$ cat src/rtl/uart_tx_port.sv
// Byte FIFO feeding an 8N1 serialiser; start bit appears 2 edges after an accepted write, frames are 10*CLK_DIV cycles.
// No backpressure: writes while full are dropped and latch the sticky ovf flag until clr_ovf.
module uart_tx_port #(
    parameter int CLK_DIV    = 16,
    parameter int FIFO_DEPTH = 4
) (
    input  logic       clk,
    input  logic       Reset,
    input  logic       wr_en,
    input  logic [7:0] wr_data,
    input  logic       clr_ovf,
    output logic       full,
    output logic       empty,
    output logic       tx_busy,
    output logic       ovf,
    output logic       tx
);

    localparam int AW = $clog2(FIFO_DEPTH);
    localparam int CW = AW + 1;
    localparam int DW = $clog2(CLK_DIV);
    localparam logic [DW-1:0] DIV_MAX = DW'(CLK_DIV - 1);

    typedef enum logic [1:0] {IDLE, START, DATA, STOP} state_t;

    state_t          state;
    state_t          state_nx;
    logic [DW-1:0]   div;
    logic [2:0]      bit_cnt;
    logic [7:0]      shreg;
    logic [7:0]      shreg_nx;
    logic [AW-1:0]   wptr;
    logic [AW-1:0]   rptr;
    logic [CW-1:0]   count;
    logic [CW-1:0]   count_nx;
    logic [7:0]      mem [FIFO_DEPTH];
    logic            bit_end;
    logic            push;
    logic            pop;
    logic            drop;
    logic            tx_nx;

    assign bit_end = (div == DIV_MAX);
    // Full check uses the registered flag, so a same-edge pop never rescues a write.
    assign push    = wr_en & ~full;
    assign drop    = wr_en & full;

    always_ff @(posedge clk) begin
        if (Reset) begin
            state <= IDLE;
        end else begin
            state <= state_nx;
        end
    end

    always_comb begin
        state_nx = state;
        case (state)
            IDLE:  if (!empty) state_nx = START;
            START: if (bit_end) state_nx = DATA;
            DATA:  if (bit_end && bit_cnt == 3'd7) state_nx = STOP;
            STOP:  if (bit_end) state_nx = empty ? IDLE : START;
            default: state_nx = IDLE;
        endcase
    end

    always_comb begin
        pop      = 1'b0;
        shreg_nx = shreg;
        tx_nx    = 1'b1;
        case (state)
            IDLE: pop = ~empty;
            DATA: if (bit_end) shreg_nx = {1'b0, shreg[7:1]};
            STOP: pop = bit_end & ~empty;
            default: ;
        endcase
        if (pop) shreg_nx = mem[rptr];
        // tx is registered from the post-edge state so it has no input-to-output path.
        case (state_nx)
            START:   tx_nx = 1'b0;
            DATA:    tx_nx = shreg_nx[0];
            default: tx_nx = 1'b1;
        endcase
        count_nx = count + CW'(push) - CW'(pop);
    end

    always_ff @(posedge clk) begin
        if (Reset) begin
            div     <= '0;
            bit_cnt <= '0;
            shreg   <= '0;
            wptr    <= '0;
            rptr    <= '0;
            count   <= '0;
            full    <= 1'b0;
            empty   <= 1'b1;
            tx_busy <= 1'b0;
            ovf     <= 1'b0;
            tx      <= 1'b1;
        end else begin
            div <= (state == IDLE || bit_end) ? '0 : div + DW'(1);
            if (state == START && bit_end) begin
                bit_cnt <= '0;
            end else if (state == DATA && bit_end) begin
                bit_cnt <= bit_cnt + 3'd1;
            end
            shreg <= shreg_nx;
            if (push) wptr <= wptr + AW'(1);
            if (pop)  rptr <= rptr + AW'(1);
            count   <= count_nx;
            full    <= (count_nx == CW'(FIFO_DEPTH));
            empty   <= (count_nx == '0);
            ovf     <= (ovf & ~clr_ovf) | drop;
            tx_busy <= (state_nx != IDLE) | (count_nx != '0);
            tx      <= tx_nx;
        end
    end

    always_ff @(posedge clk) begin
        if (!Reset && push) mem[wptr] <= wr_data;
    end

endmodule
$ cat config.mk
export PLATFORM = asap7
export DESIGN_NAME = uart_tx_port
export DESIGN_NICKNAME = d
export VERILOG_FILES = /design/src/rtl/uart_tx_port.sv
export SDC_FILE = /design/constraint.sdc
export NUM_CORES = 1
export LEC_CHECK = 0
export ABC_CLOCK_PERIOD_IN_PS = 770
export BUFFER_PORTS_ARGS = -buffer_cell BUFx2_ASAP7_75t_R
export CAP_MARGIN = 20
export CORE_ASPECT_RATIO = 0.9
export CORE_MARGIN = 1.5
export CORE_UTILIZATION = 59
export CORNER = WC
export CTS_CLUSTER_SIZE = 40
export DETAILED_ROUTE_END_ITERATION = 10
export GPL_TIMING_DRIVEN = 0
export PLACE_DENSITY = 0.79
export SLEW_MARGIN = 20
export SYNTH_ARGS = -nofsm -noshare
export SYNTH_HDL_FRONTEND = slang
export SYNTH_SLANG_ARGS = --single-unit
$ cat constraint.sdc
# times in ps, capacitances in fF
create_clock -name clk -period 770 [get_ports clk]
set_input_delay 115.5 -clock clk [delete_from_list [all_inputs] [get_ports clk]]
set_output_delay 115.5 -clock clk [all_outputs]
set_load 1 [all_outputs]
==> out/metrics.csv, run 1 <==
metric;value;unit
fin_crit_sh;0.881;
hold_path_class;in2reg;
portBuffers;16;
multiInputGateArea;20.6;um2
num-fill-cells;371;
worstSetupStartpointType;flip-flop;
irDropWorstVdd;0.00183;V
leakage;0.518;uW
synth_area;41.7;um2
drv_slew;0;
initial_utilization;0.604;
reg2reg_slack;92;ps
die_x;11.9;um
cap_violations;0;
cts_resized;0;
cts_setup_buffers;0;
cts_buffers;9;
vias;2577;
synthXorXnorAreaFrac;0.0385;
finalSetupTns;0;ps
crit_type;reg2reg;
synth-simple-area-share;0.220;
root_buffer;BUFx2;
wl_m4;33;um
grt_pass1_wl;1070;um
crit_path_max_fanout;10;
cts_tree;done;
cts_buffer_depth;2;
syn_nets;321;
finalHoldViolations;0;
r2r-start;state[1]$_SDFF_PP0_;
gp_congestion;0.505;
fin_ws;91.9;ps
die_y;11.0;um
synth_top_cells_by_area;DFFHQNx1 44%, NAND2x1 12%, OA21x2 9.6%, OA211x2 5.9%, BUFx2 3.2%;
p_per_area;7280;mW/mm2
hold_end;mem[2][5]$_DFFE_PP_;
avgSynthCellArea;0.135;um2
yosys_warnings;1;
route.detailed.drc;0;
dp_hpwl;453;um
mostFrequentLayoutCells;63 x DFFHQNx1, 56 x NAND2x1, 44 x BUFx2;
worstMarginPinSlew;122;ps
synth_largest_area_cell;DFFHQNx1;
std_cell_rows;29;
hold_buffers;0;
seq_area;18.4;um2
mostFrequentLayoutCell;DFFHQNx1;
fin_skew;8.05;ps
htree_levels;3;
synth_comb_area_leader;compound AO/OA/AOI/OAI gates;
num_io_pins;17;
ys_ff_latch;63;
post_drt_wl_per_cell;1.58;um
arrival;746;ps
slew_headroom;0.618;
overflow;0;
antenna_cells;0;
layout-drive-gt1-share;0.394;
nets;348;
rsz0062_at_grt;false;
period_needed;678;ps
grt_pass1_vias;2387;
viasPerCell;6.47;
dp_slack;102;ps
cts_sinks;63;
setup_viol;0;
min_from;wr_data[5];
dieArea;130;um2
syn_inst;308;
ys_seq_area_frac;0.441;
firstDrtPassIters;4;
synthToLayoutAreaGrowth;11.1;%
yosysUniqueCellTypes;27;
insertion_delay;93;ps
yosys.area.top_type_share;0.441;
synth-adder-area-share;0.00490;
reg2reg_to;tx_busy$_SDFF_PP0_;
grt_max_degree;11;
r2r_cells;12;
drtIter0Drc;79;
synth_compound_area_frac;0.231;
worstHoldPathCells;2;
status;complete, no violations;
core_area;68.9;um2
wl_m2;273;um
wl_m3;298;um
path_clk_slew;50;ps
worst_setup_path_end_kind;flip-flop;
ant_nets;0;
max_freq;1.47;GHz
wirelength;627;um
grt_usage;0.0637;
crit_path_start;state[1]$_SDFF_PP0_;
critical_path_required;838;ps
-- per-layer routing --
metal,part of all wire,track usage,vias to the layer above
M7,0,0,-
M6,0,0,0
M5,0.035,0.0280,0
M4,0.053,0.0205,22
M3,0.48,0.115,74
M2,0.44,0.149,1405
M1,-,-,1076
-- per-stage QoR --
stage          hold WS, ps  std cells  area (um2)  utilization  power [uW]
2_1_floorplan         93.2        308        41.7            -         269
3_3_place_gp          96.5        382        44.5        0.646         282
3_5_place_dp          97.4        382        44.5        0.646         284
4_1_cts               54.2        398        46.3        0.672         338
5_1_grt               45.9        398        46.3        0.672         349
6_report              56.9        398        46.3        0.672         337
-- how the worst max path moves through the flow --
stage	end	slack, ps	cells after the start
floorplan	tx_busy$_SDFF_PP0_	155	12
global placement	tx_busy$_SDFF_PP0_	105	12
finish	tx_busy$_SDFF_PP0_	92	12
detailed placement	tx_busy$_SDFF_PP0_	102	12
global route	tx_busy$_SDFF_PP0_	65	12
CTS	tx_busy$_SDFF_PP0_	91	12
-- cell type report --
class / instances / share of cell area
Multi-Input combinational cell: 197 / 0.445
Tap cell: 58 / 0.0365
Buffer: 19 / 0.0302
Sequential cell: 63 / 0.397
Inverter: 29 / 0.0274
Clock buffer: 16 / 0.0384
Timing Repair Buffer: 16 / 0.0252
-- cells in the mapped netlist --
cell type	instances
AO31x2	1
OA31x2	1
AND3x1	10
NAND2x1	56
BUFx2	18
XOR2x2	4
OA211x2	21
NOR3x1	1
AOI211x1	3
BUFx3	1
OR3x1	11
XNOR2x2	6
AO22x1	1
AND2x2	8
OR5x1	1
AO21x1	1
NOR2x1	10
OR4x1	4
FAx1	1
DFFHQNx1	63
INVx1	29
OA21x2	39
OR2x2	2
AOI22x1	1
OAI21x1	10
AO211x2	1
AOI21x1	4
-- logic make-up (layout without fill, tap and decap cells) --
group	after synthesis	in the layout
AO/OA/AOI/OAI	83	83
AND/OR/NAND/NOR	103	103
buffers and inverters	48	80
adder cells (fa/ha/maj)	1	1
XOR/XNOR	10	10
flip-flops	63	63
-- power breakdown --
group          switching [uW]  internal, uW
Combinational            54.7          76.7
Sequential               20.3           128
Clock                    26.4          30.8
Total                     101           235
-- sequential cells by signal (all words and copies together), names as in the netlist, 2 cells and up, named ones only --
signal / flops
div: 4
count: 3
shreg: 8
bit_cnt: 3
mem: 32
wptr: 2
state: 2
rptr: 2
-- worst max-delay path: stages (launching register included) --
cell and delay, ps:
DFFHQNx1 81, BUFx2 51, NAND2x1 44, AOI211x1 59, BUFx2 69, BUFx2 67
NAND2x1 44, FAx1 40, XOR2x2 59, XNOR2x2 56, AND2x2 35, AO31x2 32
OAI21x1 11
(Power assumes the default switching activity.)
==> run 2, diff against run 1 <==
--- a/config.mk
+++ b/config.mk
@@ -10,12 +10,12 @@
 export CAP_MARGIN = 20
 export CORE_ASPECT_RATIO = 0.9
 export CORE_MARGIN = 1.5
-export CORE_UTILIZATION = 59
+export CORE_UTILIZATION = 50
 export CORNER = WC
 export CTS_CLUSTER_SIZE = 40
 export DETAILED_ROUTE_END_ITERATION = 10
 export GPL_TIMING_DRIVEN = 0
-export PLACE_DENSITY = 0.79
+export PLACE_DENSITY = 0.69
 export SLEW_MARGIN = 20
 export SYNTH_ARGS = -nofsm -noshare
 export SYNTH_HDL_FRONTEND = slang
==> out/metrics.csv, run 2 (synthesis gave the netlist of run 1 again) <==
metric;value;unit
dp.cells;386;
cts_resized;0;
ant_nets;0;
worstHoldPathCells;2;
crit_path_max_fanout;10;
worstSetupStartpointType;flip-flop;
power.share.sequential;0.417;
wirelength;675;um
comb_power_share;0.375;
reg2reg_to;tx_busy$_SDFF_PP0_;
drtIter0Drc;57;
max_freq;1.48;GHz
finalHoldViolations;0;
largest_reg_flops;32;
switchingPower;106;uW
fin_crit_sh;0.878;
setup_viol;0;
num_io_pins;17;
layout-drive-gt1-share;0.394;
gp_congestion;0.516;
core_area;80.0;um2
arrival;754;ps
die_y;11.7;um
worstMarginPinSlew;133;ps
critical_path_required;848;ps
irDropWorstVdd;0.00221;V
r2r-start;state[1]$_SDFF_PP0_;
grt_pass1_wl;1100;um
crit_type;reg2reg;
die_x;12.6;um
wl_m2;304;um
grt_usage;0.0578;
cts_sinks;63;
r2r_cells;12;
fin_skew;10.2;ps
p_per_area;7550;mW/mm2
fin_util;0.587;
leakage;0.533;uW
p_total;355;uW
synthToLayoutAreaGrowth;12.8;%
finalSetupTns;0;ps
cap_violations;0;
worst_setup_path_end_kind;flip-flop;
std_cell_rows;31;
rsz0062_at_grt;false;
period_needed;676;ps
drv_slew;0;
cts_tree;done;
regMostFlops;mem;
vias;2610;
status;complete, no violations;
crit_path_start;state[1]$_SDFF_PP0_;
p_int;248;uW
slew_headroom;0.586;
hold_buffers;0;
stdcell_count;402;
reg2reg_slack;94;ps
antenna_cells;0;
path_clk_slew;58;ps
portBuffers;16;
initial_utilization;0.521;
clkPwrFrac;0.208;
root_buffer;BUFx2;
overflow;0;
grt_max_degree;13;
mostFrequentLayoutCell;DFFHQNx1;
cts_buffers;9;
wl_m3;320;um
min_from;wr_data[0];
cts_setup_buffers;0;
dieArea;147;um2
wl_m4;37;um
top_regs;mem (32), shreg (8), div (4);
viasPerCell;6.49;
insertion_delay;97;ps
cts_buffer_depth;2;
htree_levels;3;
route.detailed.drc;0;
hold_path_class;in2reg;
mostFrequentLayoutCells;63 x DFFHQNx1, 56 x NAND2x1, 43 x BUFx2;
hold_end;mem[0][0]$_DFFE_PP_;
firstDrtPassIters;2;
nets;348;
post_drt_wl_per_cell;1.68;um
switching_share;0.300;
grt_pass1_vias;2362;
dp_hpwl;475;um
==> run 2: metrics by stage <==
step	hold WS, ps	setup slack [ps]	instance area (um2)
floorplan	93.2	155	41.7
global placement	97.7	101	44.6
detailed placement	96.7	101	44.6
CTS	49.7	95.8	47.0
global route	41.5	74.3	47.0
finish	51.6	94.0	47.0
==> run 2: worst max-delay path, stage by stage (launching register included) <==
cell	delay (ps)
DFFHQNx1	82
BUFx2	52
NAND2x1	45
AOI211x1	62
BUFx2	72
BUFx2	68
NAND2x1	43
FAx1	39
XOR2x2	58
XNOR2x2	56
AND2x2	35
AO31x2	32
OAI21x1	11
==> run 2: worst max path at each step <==
stage	to	slack, ps	cells past startpoint
2_1_floorplan	tx_busy$_SDFF_PP0_	155	12
3_3_place_gp	tx_busy$_SDFF_PP0_	101	12
3_5_place_dp	tx_busy$_SDFF_PP0_	101	12
4_1_cts	tx_busy$_SDFF_PP0_	96	12
5_1_grt	tx_busy$_SDFF_PP0_	74	12
6_report	tx_busy$_SDFF_PP0_	94	12
==> run 2: power groups by stage <==
stage | registers, uW | clock network, uW | logic (uW)
3_5_place_dp | 152 | 0 | 133
3_3_place_gp | 152 | 0 | 132
6_report | 148 | 73.7 | 133
4_1_cts | 148 | 74.4 | 133
5_1_grt | 150 | 77.3 | 140
2_1_floorplan | 150 | 0 | 119
==> run 2: routing by layer <==
layer  vias to the layer above  GRT usage  part of all wire
M1                        1076          -                 -
M2                        1433      0.135              0.45
M3                          81      0.112              0.47
M4                          20     0.0228             0.055
M5                           0     0.0114             0.019
M6                           0          0                 0
M7                           -          0                 0
==> run 2: final cells by class <==
type,instances,area [um2]
Tap cell,62,1.81
Inverter,29,1.27
Clock inverter,3,0.277
Multi-Input combinational cell,197,20.6
Clock buffer,13,2.08
Fill cell,416,33.0
Sequential cell,63,18.4
Timing Repair Buffer,16,1.17
Buffer,19,1.40
==> run 3, diff against run 2 <==
--- a/config.mk
+++ b/config.mk
@@ -12,10 +12,13 @@
 export CORE_MARGIN = 1.5
 export CORE_UTILIZATION = 50
 export CORNER = WC
+export CTS_BUF_LIST = BUFx8_ASAP7_75t_R
+export CTS_CLUSTER_DIAMETER = 5
 export CTS_CLUSTER_SIZE = 40
 export DETAILED_ROUTE_END_ITERATION = 10
 export GPL_TIMING_DRIVEN = 0
 export PLACE_DENSITY = 0.69
+export REMOVE_ABC_BUFFERS = 1
 export SLEW_MARGIN = 20
 export SYNTH_ARGS = -nofsm -noshare
 export SYNTH_HDL_FRONTEND = slang
==> out/metrics.csv, run 3 (synthesis gave the netlist of run 1 again) <==
metric;value;unit
critical_path_required;819;ps
cts_setup_buffers;0;
path_clk_slew;23;ps
root_buffer;BUFx8;
drv_slew;0;
worstSetupStartpointType;flip-flop;
layout-drive-gt1-share;0.375;
initial_utilization;0.521;
vias;2512;
crit_type;reg2reg;
irDropWorstVdd;0.00194;V
hold_ws;83.3;ps
period_needed;647;ps
portBuffers;16;
crit_chain;OR4x1 > AOI211x1 > BUFx3 > XOR2x2 > NOR2x1 > FAx1 > XOR2x2 > XNOR2x2 > AND2x2 > AO31x2 > OAI21x1;
cts_buffers;9;
overflow;0;
arrival;697;ps
post_drt_wl_per_cell;1.58;um
max_freq;1.54;GHz
p_per_area;7600;mW/mm2
insertion_delay;75;ps
fin_crit_sh;0.841;
antenna_cells;0;
core_area;80.0;um2
slew_headroom;0.294;
fin_skew;4.29;ps
wirelength;616;um
leakage;0.524;uW
gp_congestion;0.513;
grt_pass1_vias;2330;
setup_viol;0;
grt_max_degree;21;
cts_sinks;63;
viasPerCell;6.44;
mostFrequentLayoutCells;62 x DFFHQNx1, 56 x NAND2x1, 39 x OA21x2;
cts_resized;0;
die_y;11.7;um
hold_path_class;in2reg;
grt_pass1_wl;1040;um
worst_setup_path_end_kind;flip-flop;
cp_slowest_cell;OR4x1;
synthToLayoutAreaGrowth;11.1;%
drtIter0Drc;52;
num_io_pins;17;
ant_nets;0;
regMostFlops;mem;
htree_levels;3;
status;complete, no violations;
crit_path_max_fanout;12;
dp_hpwl;418;um
cap_violations;0;
dieArea;147;um2
grt_usage;0.0542;
crit_path_max_incr_delay;117;ps
std_cell_rows;31;
largest_reg_flops;32;
nets;336;
top_regs;mem (32), shreg (8), div (4);
crit_path_frequent_cell;XOR2x2;
reg2reg_slack;123;ps
firstDrtPassIters;3;
die_x;12.6;um
worstMarginPinSlew;226;ps
hold_buffers;0;
route.detailed.drc;0;
cts_buffer_depth;2;
mostFrequentLayoutCell;DFFHQNx1;
cts_tree;done;
rsz0062_at_grt;false;
finalSetupTns;0;ps
finalHoldViolations;0;
## run 3: cell types whose count changed in the layout (fill, tap and decap cells not counted), sizes merged
| cell | before | now |
|---|---|---|
| BUF | 48 | 34 |
| INV | 32 | 34 |
## run 3: worst max-delay path, delay by kind of cell (launching register included)
kind                     cells  cell delay [ps]
AO/OA/AOI/OAI                3               99
flip-flops                   1              103
AND/OR/NAND/NOR              3              174
XOR/XNOR                     3              161
adder cells (fa/ha/maj)      1               32
buffers and inverters        1               52
## run 3: path summary, 6_finish.rpt
kind | startpoint | end | cells after the start
worst max-delay path | div[0]$_SDFF_PP0_ | tx_busy$_SDFF_PP0_ | 11
worst min-delay path | wr_data[5] | mem[1][5]$_DFFE_PP_ | 2
worst max register to register | div[0]$_SDFF_PP0_ | tx_busy$_SDFF_PP0_ | 11
worst min register to register | mem[2][7]$_DFFE_PP_ | mem[2][7]$_DFFE_PP_ | 2
## run 3: final cells by class
cell class	count	area, um2
fillers	437	33.7
clock buffers	11	1.92
inverters	29	1.27
well taps	62	1.81
flip-flops and latches	63	18.4
repair buffers	23	1.90
clock inverters	5	0.379
multi-input cells	197	20.6
## run 3: routing by layer
layer / vias to the layer above / track usage / routed length, um
M2: 1375 / 0.124 / 288
M7: - / 0 / 0
M3: 59 / 0.0992 / 277
M5: 0 / 0.0207 / 18
M1: 1052 / - / -
M4: 26 / 0.0220 / 32
M6: 0 / 0 / 0
## run 3: report_power, final
part           internal, uW  switching [uW]
Clock                  39.7            29.0
Combinational          78.6            53.4
Sequential              129            21.5
Total                   247             104
## run 3: through the flow
step,worst slack (ps),std cells,instance area (um2),util,power [uW]
finish,123,390,46.3,0.578,352
global route,98.4,390,46.3,0.578,365
CTS,123,390,46.3,0.578,354
detailed placement,126,374,44.0,0.550,285
global placement,-45.4,367,43.2,0.540,282
floorplan,22.9,289,40.3,-,267
